`src/rtl/ai_shot_ctrl.sv`:
```
//==============================================================================
// Module  : ai_shot_ctrl
// Brief   : Shot sequencer around the ship-placement density engine; picks the
//           highest-density unfired cell and returns it over valid/ready.
// Revision: 1.0
//==============================================================================
`default_nettype none

module ai_shot_ctrl #(
  parameter int CELLS   = 100,
  parameter int DW      = 6,
  parameter int TIMEOUT = 1023
) (
  input  logic                clk,
  input  logic                rst_n,
  input  logic                req_valid,
  output logic                req_ready,
  input  logic [CELLS-1:0]    fired,
  input  logic [4:0]          ships,
  output logic [CELLS-1:0]    eng_fired,
  output logic [4:0]          eng_ships,
  output logic                eng_start,
  input  logic                eng_done,
  input  logic [CELLS*DW-1:0] density,
  output logic                shot_valid,
  input  logic                shot_ready,
  output logic [6:0]          shot_pos,
  output logic [3:0]          shot_row,
  output logic [3:0]          shot_col,
  output logic [DW-1:0]       shot_density,
  output logic                no_target,
  output logic                timeout_err
);

  localparam int TW = $clog2(TIMEOUT + 1);

  typedef enum logic [2:0] {
    S_IDLE   = 3'd0,
    S_LAUNCH = 3'd1,
    S_WAIT   = 3'd2,
    S_SCAN   = 3'd3,
    S_OUT    = 3'd4
  } state_t;

  state_t          r_state;
  state_t          w_next;

  logic [TW-1:0]   r_tmo;
  logic            r_fb;
  logic [6:0]      r_idx;
  logic [3:0]      r_row;
  logic [3:0]      r_col;
  logic            r_have;
  logic [6:0]      r_best_pos;
  logic [3:0]      r_best_row;
  logic [3:0]      r_best_col;
  logic [DW-1:0]   r_best_d;

  logic [DW-1:0]   w_dens_arr [CELLS];
  logic [DW-1:0]   w_dens;
  logic            w_take;
  logic            w_tmo_hit;
  logic            w_last;

  generate
    for (genvar g = 0; g < CELLS; g++) begin : g_dens
      assign w_dens_arr[g] = density[g*DW +: DW];
    end
  endgenerate

  // Fallback mode after an engine timeout treats every cell as density 0.
  assign w_dens    = r_fb ? '0 : w_dens_arr[r_idx];
  assign w_take    = !eng_fired[r_idx] && (!r_have || (w_dens > r_best_d));
  assign w_tmo_hit = (r_tmo == TW'(TIMEOUT - 1));
  assign w_last    = (r_idx == 7'(CELLS - 1));

  always_ff @(posedge clk or negedge rst_n) begin
    if (!rst_n) r_state <= S_IDLE;
    else        r_state <= w_next;
  end

  always_comb begin
    w_next     = r_state;
    req_ready  = 1'b0;
    eng_start  = 1'b0;
    shot_valid = 1'b0;
    case (r_state)
      S_IDLE: begin
        req_ready = 1'b1;
        if (req_valid) w_next = (ships == 5'd0) ? S_OUT : S_LAUNCH;
      end
      S_LAUNCH: begin
        eng_start = 1'b1;
        w_next    = S_WAIT;
      end
      S_WAIT: begin
        if (eng_done || w_tmo_hit) w_next = S_SCAN;
      end
      S_SCAN: begin
        if (w_last) w_next = S_OUT;
      end
      S_OUT: begin
        shot_valid = 1'b1;
        if (shot_ready) w_next = S_IDLE;
      end
      default: w_next = S_IDLE;
    endcase
  end

  always_ff @(posedge clk or negedge rst_n) begin
    if (!rst_n) begin
      eng_fired    <= '0;
      eng_ships    <= '0;
      shot_pos     <= '0;
      shot_row     <= '0;
      shot_col     <= '0;
      shot_density <= '0;
      no_target    <= 1'b0;
      timeout_err  <= 1'b0;
      r_tmo        <= '0;
      r_fb         <= 1'b0;
      r_idx        <= '0;
      r_row        <= '0;
      r_col        <= '0;
      r_have       <= 1'b0;
      r_best_pos   <= '0;
      r_best_row   <= '0;
      r_best_col   <= '0;
      r_best_d     <= '0;
    end else begin
      case (r_state)
        S_IDLE: begin
          if (req_valid) begin
            eng_fired <= fired;
            eng_ships <= ships;
            if (ships == 5'd0) begin
              shot_pos     <= 7'd127;
              shot_row     <= 4'd15;
              shot_col     <= 4'd15;
              shot_density <= '0;
              no_target    <= 1'b1;
            end
          end
        end
        S_LAUNCH: begin
          r_tmo      <= '0;
          r_fb       <= 1'b0;
          r_idx      <= '0;
          r_row      <= '0;
          r_col      <= '0;
          r_have     <= 1'b0;
          r_best_pos <= '0;
          r_best_row <= '0;
          r_best_col <= '0;
          r_best_d   <= '0;
        end
        S_WAIT: begin
          if (!eng_done) begin
            if (w_tmo_hit) begin
              timeout_err <= 1'b1;
              r_fb        <= 1'b1;
            end else begin
              r_tmo <= r_tmo + TW'(1);
            end
          end
        end
        S_SCAN: begin
          if (w_take) begin
            r_have     <= 1'b1;
            r_best_pos <= r_idx;
            r_best_row <= r_row;
            r_best_col <= r_col;
            r_best_d   <= w_dens;
          end
          if (r_col == 4'd9) begin
            r_col <= '0;
            r_row <= r_row + 4'd1;
          end else begin
            r_col <= r_col + 4'd1;
          end
          if (!w_last) r_idx <= r_idx + 7'd1;
          // Final cell is folded in combinationally so the result lands with OUT.
          if (w_last) begin
            if (w_take) begin
              shot_pos     <= r_idx;
              shot_row     <= r_row;
              shot_col     <= r_col;
              shot_density <= w_dens;
              no_target    <= 1'b0;
            end else if (r_have) begin
              shot_pos     <= r_best_pos;
              shot_row     <= r_best_row;
              shot_col     <= r_best_col;
              shot_density <= r_best_d;
              no_target    <= 1'b0;
            end else begin
              shot_pos     <= 7'd127;
              shot_row     <= 4'd15;
              shot_col     <= 4'd15;
              shot_density <= '0;
              no_target    <= 1'b1;
            end
          end
        end
        default: ;
      endcase
    end
  end

endmodule

`default_nettype wire

```
`config.mk`:
```
export PLATFORM = ihp-sg13g2
export DESIGN_NAME = ai_shot_ctrl
export DESIGN_NICKNAME = d
export VERILOG_FILES = /design/src/rtl/ai_shot_ctrl.sv
export SDC_FILE = /design/constraint.sdc
export NUM_CORES = 1
export LEC_CHECK = 0
export BUFFER_PORTS_ARGS = -buffer_cell sg13g2_buf_2
export CELL_PAD_IN_SITES_DETAIL_PLACEMENT = 0
export CELL_PAD_IN_SITES_GLOBAL_PLACEMENT = 2
export CORE_ASPECT_RATIO = 1.1
export CORE_UTILIZATION = 33
export DETAILED_ROUTE_END_ITERATION = 7
export PLACE_DENSITY_LB_ADDON = 0.1
export SLEW_MARGIN = 5
export SYNTH_ARGS = -nofsm -noshare
export SYNTH_HDL_FRONTEND = slang
export SYNTH_SLANG_ARGS = --single-unit
```
`constraint.sdc`:
```
create_clock -name clk -period 7 [get_ports clk]
set_clock_uncertainty 0.2 [all_clocks]
set_input_delay 0.7 -clock clk [delete_from_list [all_inputs] [get_ports clk]]
set_output_delay 0.7 -clock clk [all_outputs]
set_load 0.01 [all_outputs]
```
==> metrics.csv, run 1 <==
stage,metric,value,unit
logic_synthesis,mapped cell area,25900,um^2
power,Power Density,207,nW/um^2
global_routing,global-route wire length before repair,152000,um
drt,via count,14400,
global_routing,number of global-route vias before repair,15800,
logic_synthesis,post-synth top area share,0.339,
logic_synthesis,Synth Register Bits,179,
sta,Final Setup Violations,0,
critical_path,Reg2Reg Depth,17,
logic_synthesis,Syn Inst Count,1273,
clock_tree,clock buffer depth,3,
drt,final WL,114000,um
placement,Port Buf Inserts,840,
clock_tree,CTS Sinks,179,
floorplanning,Starting Density,0.334,
logic_synthesis,post-synthesis sequential area ratio,0.339,
placement,dpl hpwl,101000,um
sta,Slew headroom,0.766,
clock_tree,clock-pin slew on the worst setup and hold paths,0.02,ns
power,Peak VDD IR,1.68,mV
drt,remaining antenna violation count after routing,0,
clock_tree,root buffer cell,buf_16,
layout,Synth-to-Final Area Change,34.2,%
min_path,beginning of the worst hold path,shot_density[5],
sta,fin crit period,4.42,ns
power,Final Power,7.18,mW
critical_path,number of buffers and inverters on the critical path,7,
floorplanning,Tapcell Cnt,0,
drt,DR iter-0 viols,908,
drt,TritonRoute pass-1 iters,5,
logic_synthesis,mean area per synthesized cell,20.3,um^2
critical_path,Crit Path Max Fanout,8,
clock_tree,PostCTS Resize Cnt,0,
critical_path,CP peak stage delay,0.42,ns
layout,area occupied by multi-input gates,14500,um^2
placement,GPL Wtd Cong,0.689,
logic_synthesis,"Net Count, Synth",1983,
sta,Least-Margin Pin Slew,0.586,ns
sta,FMAX,226,MHz
critical_path,Worst EP arrival,4.37,ns
global_routing,Overflow after GRT,0,
sta,max-slew violation count,0,
logic_synthesis,largest cells by area after synthesis,"dfrbpq_1 34%, mux4_1 22%, mux2_1 14%",
critical_path,"Slowest-stage cell, CP",nor4_2,
logic_synthesis,Synth Flop Type,dfrbpq_1,
global_routing,initial antenna violation count,1,
run_status,failing checks,fanout limit,
floorplanning,# rows,77,
drt,post-DR vias/cell,6.56,
global_routing,Tot GR Track Use,0.145,
placement,dpl cells,2139,
critical_path,Crit Path Class,reg -> reg,
floorplanning,die area,99300,um^2
global_routing,largest net degree at the start of global routing,17,
layout,sequential cell area,8770,um^2
drt,number of remaining DRC errors,0,
min_path,hold worst-path end,shot_density[5],
sta,Fin. Hold Viols,0,
power,Lkg Pwr,2910,nW
drt,WL/cell,51.9,um
min_path,hold-critical path depth,2,
logic_synthesis,top post-synthesis cells by count,"193 x mux2_1, 179 x dfrbpq_1, 150 x mux4_1, 90 x o21ai_1, 88 x nor2_1",
clock_tree,total CTS buffers,49,
clock_tree,H-tree Lvls,5,
clock_tree,Skew-Pair Late Insertion Delay,0.30,ns
critical_path,Setup crit start kind,register,
clock_tree,TritonCTS clock tree,built,
logic_synthesis,Syn. warnings,1,
critical_path,cell mode on critical path,buf_1,
clock_tree,hold-fix buffers at CTS,0,
critical_path,CP Capture Type,register,
job,Max-cap violations,0,
layout,Final Non-Filler Cells,2201,
critical_path,reg2reg setup slack,2.58,ns
min_path,worst min-delay path class,reg -> reg,
critical_path,reg2reg end,r_best_pos[5],
sta,max-fanout violation count,1,
run_status,status,"complete, but fails checks",
critical_path,r2r startpoint,r_idx[0],
sta,final period utilization,0.631,
critical_path,WP data required,6.95,ns
floorplanning,Die Ht,329,um
layout,NumNets Final,2900,
logic_synthesis,Synth area leader,dfrbpq_1,
layout,final core utilization,0.448,
layout,ANT cells,0,
critical_path,family with the most delay on the worst path,buffers and inverters,
sta,unrepaired setup endpoints after global routing,no,
critical_path,cells along the critical path,"buf_1, buf_1, buf_1, buf_1, buf_1, mux4_1, mux4_1, a22oi_1, a21oi_1, nand2_1, nand3_1, a221oi_1, nor4_2, buf_1, buf_1, mux2_1, o21ai_1",
logic_synthesis,synth unique cells,40,
sta,Sum Neg Setup Slack,0,ns
layout,FILL cells,4738,
floorplanning,DIE WIDTH,302,um
clock_tree,Post-CTS Setup Inserts,0,
floorplanning,core box area,77500,um^2
layout,share of layout cells above drive strength 1,0.415,
logic_synthesis,most frequent cell after synthesis,mux2_1,
floorplanning,I/O Pins,841,
-- layer usage --
layer	vias up	global-route usage	routed length, um
Metal1	6921	-	-
Metal2	7121	0.314	52300
Metal3	373	0.261	57500
Metal4	16	0.00493	3940
Metal5	-	0.00227	499
-- worst max-delay path by stage --
stage	cells past startpoint	endpoint	slack, ns	startpoint
4_1_cts	17	r_best_pos[5]	2.61	r_idx[0]
3_3_place_gp	17	r_best_pos[3]	2.73	r_idx[0]
6_report	17	r_best_pos[5]	2.58	r_idx[0]
2_1_floorplan	16	shot_col[1]	4.24	density[273]
5_1_grt	17	r_best_pos[5]	2.33	r_idx[0]
3_5_place_dp	17	r_best_pos[3]	2.62	r_idx[0]
-- cells in the final DEF, fill, tap and decap left out --
cell | synthesis | layout
buf_2 | 9 | 840
mux2_1 | 193 | 193
dfrbpq_1 | 179 | 179
buf_1 | 58 | 163
mux4_1 | 150 | 150
o21ai_1 | 90 | 90
nor2_1 | 88 | 88
inv_1 | 55 | 68
nand2_1 | 56 | 56
buf_16 | 11 | 49
nand2b_1 | 47 | 47
a221oi_1 | 38 | 38
a22oi_1 | 37 | 37
nor3_1 | 31 | 31
nand3_1 | 30 | 30
a21oi_1 | 22 | 22
and2_1 | 19 | 19
nor2b_1 | 16 | 16
nor4_1 | 13 | 13
a21o_1 | 12 | 12
nand4_1 | 8 | 8
or2_1 | 7 | 7
nor2_2 | 6 | 6
nand3b_1 | 5 | 5
xor2_1 | 5 | 5
inv_2 | 4 | 4
nor3_2 | 4 | 4
xnor2_1 | 4 | 4
and3_1 | 3 | 3
inv_4 | 2 | 2
nor2b_2 | 2 | 2
or4_1 | 2 | 2
nor4_2 | 2 | 2
and2_2 | 2 | 2
nand2b_2 | 1 | 1
nand2_2 | 1 | 1
or3_1 | 1 | 1
and4_1 | 1 | 1
-- power breakdown --
| group | switching, mW | internal, mW |
|---|---|---|
| clock network | 0.403 | 1.02 |
| registers | 0.272 | 2.01 |
| logic | 1.66 | 1.82 |
| total | 2.33 | 4.85 |
-- through the flow --
step           worst slack [ns]  instance area, um^2  hold WS, ns
2_1_floorplan              4.24                25900       0.0783
3_3_place_gp               2.73                32400       0.0780
3_5_place_dp               2.62                32400       0.0865
4_1_cts                    2.61                34700       0.0934
5_1_grt                    2.33                34700        0.118
6_report                   2.58                34700       0.0876
-- area by class of cell --
| cell class | count | area share |
|---|---|---|
| flip-flops and latches | 179 | 0.253 |
| clock buffers | 49 | 0.0640 |
| inverters | 61 | 0.0101 |
| repair buffers | 1003 | 0.254 |
| clock inverters | 13 | 0.00204 |
| multi-input cells | 896 | 0.418 |
-- worst min-delay path: cells and delay by family (launching register included) --
family,cells,cell delay (ns)
flip-flops,1,0.18
AND/OR/NAND/NOR,1,0.04
AO/OA/AOI/OAI,1,0.04
-- sequential cells by signal (all words and copies together), names as in the netlist --
signal / cells
shot_col: 4
r_tmo: 10
r_row: 4
r_fb: 1
eng_ships: 5
r_best_d: 6
shot_pos: 7
r_idx: 7
shot_row: 4
r_best_pos: 7
timeout_err: 1
r_best_row: 4
eng_fired: 100
r_state: 3
shot_density: 6
no_target: 1
r_best_col: 4
r_col: 4
r_have: 1
-- cells by family (layout without fill, tap and decap cells) --
kind of cell,after synthesis,in the layout,synth area share
buffers and inverters,198,1126,0.100
AND/OR/NAND/NOR,345,345,0.117
XOR/XNOR,9,9,0.00505
flip-flops,179,179,0.339
multiplexers,343,343,0.356
AO/OA/AOI/OAI,199,199,0.0820
Note: power is estimated with default switching activity, not from simulation.
==> run 2, diff against run 1 <==
--- a/config.mk
+++ b/config.mk
@@ -9,7 +9,7 @@
 export CELL_PAD_IN_SITES_DETAIL_PLACEMENT = 0
 export CELL_PAD_IN_SITES_GLOBAL_PLACEMENT = 2
 export CORE_ASPECT_RATIO = 1.1
-export CORE_UTILIZATION = 33
+export CORE_UTILIZATION = 28
 export DETAILED_ROUTE_END_ITERATION = 7
 export PLACE_DENSITY_LB_ADDON = 0.1
 export SLEW_MARGIN = 5
==> constraint.sdc (replaced) <==
create_clock -name clk -period 3.55 [get_ports clk]
set_clock_uncertainty 0.2 [all_clocks]
set_input_delay 0.355 -clock clk [delete_from_list [all_inputs] [get_ports clk]]
set_output_delay 0.355 -clock clk [all_outputs]
set_load 0.01 [all_outputs]
==> run 2 against run 1 <==
Against the previous run: the run still ends with fanout limit unresolved; largest cell class unchanged; critical path type unchanged; critical path depth fell by 2; setup slack worse by 2.4 ns; first-iteration DRC count fell by 7.6%; combinational power is 110% higher; final cell count increased by 1.8%; sequential share of layout area shrank 0.38 points; clock power grew 99%; sequential power up 97%; via count fell by 0.67%.
==> metrics.csv, run 2 (synthesis gave the netlist of run 1 again) <==
stage,metric,value,unit,change
run_status,status,"complete, but fails checks",,
run_status,failing checks,fanout limit,,
power,Power Density,412,nW/um^2,+99%
floorplanning,I/O Pins,841,,unchanged
critical_path,Setup crit start kind,register,,
layout,most frequent cells in the layout,"861 x buf_2, 193 x mux2_1, 178 x dfrbpq_1, 167 x buf_1, 150 x mux4_1",,
drt,Metal4 routed WL,2310,um,-41%
clock_tree,TritonCTS clock tree,built,,
power,Lkg Pwr,3710,nW,+27%
critical_path,CP Capture Type,register,,
placement,Post-Place Cell Area,32900,um^2,+1.6%
critical_path,Worst EP arrival,3.30,ns,-1.07 ns
min_path,hold worst-path end,eng_fired[29],,
critical_path,Crit Path Class,reg -> reg,,
placement,dpl hpwl,104000,um,+3.3%
drt,Metal2 wire length,54100,um,+3.4%
floorplanning,# rows,83,,+7.8%
clock_tree,root buffer cell,buf_16,,
sta,max-slew violation count,0,,unchanged
critical_path,WP data required,3.50,ns,-3.45 ns
drt,via count,14300,,-0.67%
floorplanning,Tapcell Cnt,0,,unchanged
drt,DR iter-0 viols,839,,-7.6%
clock_tree,CTS Sinks,179,,unchanged
min_path,worst min-delay path class,in -> reg,,
sta,unrepaired setup endpoints after global routing,yes,,
critical_path,reg2reg setup slack,0.20,ns,-2.38 ns
clock_tree,clock-pin slew on the worst setup and hold paths,0.02,ns,about the same
floorplanning,Die Ht,354,um,+7.6%
floorplanning,core box area,90800,um^2,+17%
floorplanning,Starting Density,0.285,,-0.0488
layout,Synth-to-Final Area Change,36.3,%,
sta,Least-Margin Pin Slew,0.609,ns,+0.0232 ns
floorplanning,die area,115000,um^2,+16%
global_routing,Overflow after GRT,0,,unchanged
placement,Port Buf Inserts,840,,unchanged
critical_path,Reg2Reg Depth,15,,-2
min_path,beginning of the worst hold path,fired[29],,
layout,Final Non-Filler Cells,2241,,+1.8%
layout,"commonest non-fill, non-tap cell in the layout",buf_2,,
sta,Fin. Hold Viols,0,,unchanged
sta,max-fanout violation count,1,,unchanged
sta,final period utilization,0.942,,+0.312
drt,final WL,118000,um,+3.0%
drt,TritonRoute pass-1 iters,4,,-1
clock_tree,Skew-Pair Late Insertion Delay,0.30,ns,about the same
clock_tree,total CTS buffers,49,,unchanged
global_routing,number of global-route vias before repair,16000,,+1.2%
sta,Final Setup Violations,0,,unchanged
sta,Slew headroom,0.757,,-0.00925
critical_path,r2r startpoint,r_idx[0],,
drt,Metal3 WL post-DR,61200,um,+6.4%
layout,largest registers in the final layout,"eng_fired: 100 flops, r_tmo: 10 flops",,
drt,remaining antenna violation count after routing,0,,unchanged
drt,post-DR vias/cell,6.40,,-2.4%
critical_path,Crit Path Max Fanout,8,,unchanged
sta,FMAX,299,MHz,+32%
layout,share of layout cells above drive strength 1,0.423,,+0.00866
global_routing,global-route wire length before repair,158000,um,+4.0%
global_routing,initial antenna violation count,0,,-1
global_routing,Tot GR Track Use,0.130,,-0.0149
sta,fin crit period,3.35,ns,-1.07 ns
global_routing,largest net degree at the start of global routing,17,,unchanged
clock_tree,clock buffer depth,3,,unchanged
drt,number of remaining DRC errors,0,,unchanged
drt,DR top layer,Metal5,,
layout,Top reg by flops,eng_fired,,
job,Max-cap violations,0,,unchanged
layout,ANT cells,0,,unchanged
floorplanning,DIE WIDTH,325,um,+7.6%
placement,GPL Wtd Cong,0.702,,+1.9%
clock_tree,H-tree Lvls,5,,unchanged
placement,dpl cells,2177,,+1.8%
layout,max reg flops,100,,unchanged
critical_path,reg2reg end,shot_col[1],,
layout,"Design Area, Final",35300,um^2,+1.5%
layout,NumNets Final,2940,,+1.4%
min_path,hold-critical path depth,2,,unchanged
power,Peak VDD IR,9.57,mV,+470%
drt,WL/cell,52.5,um,+1.2%
-- run 2: cell count changes in the layout (fill, tap and decap cells not counted), sizes merged --
cell	delta
buf	+39
dlygate4sd3	+1
-- run 2: how the worst max path moves through the flow --
stage | from | end | slack, ns | cells after the start
finish | r_idx[0] | shot_col[1] | 0.20 | 15
global route | r_idx[0] | shot_col[1] | -0.01 | 18
CTS | r_idx[0] | r_best_pos[5] | 0.05 | 16
detailed placement | r_idx[0] | r_best_pos[5] | 0.04 | 16
global placement | r_idx[0] | r_best_pos[3] | 0.33 | 16
floorplan | r_idx[0] | shot_col[1] | 1.03 | 17
-- run 2: worst max-delay path: stages (launching register included) --
cell	delay [ns]
dfrbpq_2	0.28
buf_8	0.12
buf_1	0.18
buf_1	0.38
mux4_1	0.32
mux2_1	0.15
a221oi_1	0.14
nand2b_1	0.09
o21ai_1	0.23
a21o_1	0.17
o21ai_1	0.11
a221oi_1	0.20
nor4_2	0.11
nor2_1	0.23
buf_1	0.19
a221oi_1	0.11
-- run 2: routing by layer --
| layer | vias to the layer above | GRT usage |
|---|---|---|
| Metal3 | 262 | 0.241 |
| Metal1 | 7009 | - |
| Metal2 | 7055 | 0.277 |
| Metal4 | 8 | 0.00320 |
| Metal5 | - | 0.000562 |
-- run 2: metrics by stage --
stage | worst slack [ns] | TNS, ns | total power [mW] | utilization | hold WS, ns
2_1_floorplan | 1.03 | 0 | 9.72 | - | 0.0783
3_3_place_gp | 0.328 | 0 | 11.7 | 0.363 | 0.0725
3_5_place_dp | 0.0373 | 0 | 11.7 | 0.363 | 0.0865
4_1_cts | 0.0504 | 0 | 14.6 | 0.388 | 0.000479
5_1_grt | -0.0109 | -0.0140 | 15.2 | 0.388 | 0.00391
6_report | 0.204 | 0 | 14.5 | 0.388 | 0.0510
-- run 2: timing repair --
action,in CTS,in global routing
hold buffers,1,0
endpoints found under the hold margin,1,0
setup buffers,0,1
endpoints found under the setup margin,0,36
resized for setup,0,2
-- run 2: cell type report --
type	count	area, um^2
fill	5817	55600
clock buffer	49	2220
multi-input combinational	896	14500
timing repair buffer	1043	9330
inverter	61	350
clock inverter	13	70.8
sequential	179	8770
-- run 2: report_power, final --
part           internal [mW]  switching, mW  total (mW)
Clock                   2.01          0.807        2.82
Combinational           3.75           3.44        7.19
Sequential              3.96          0.537        4.50
Total                   9.72           4.79        14.5
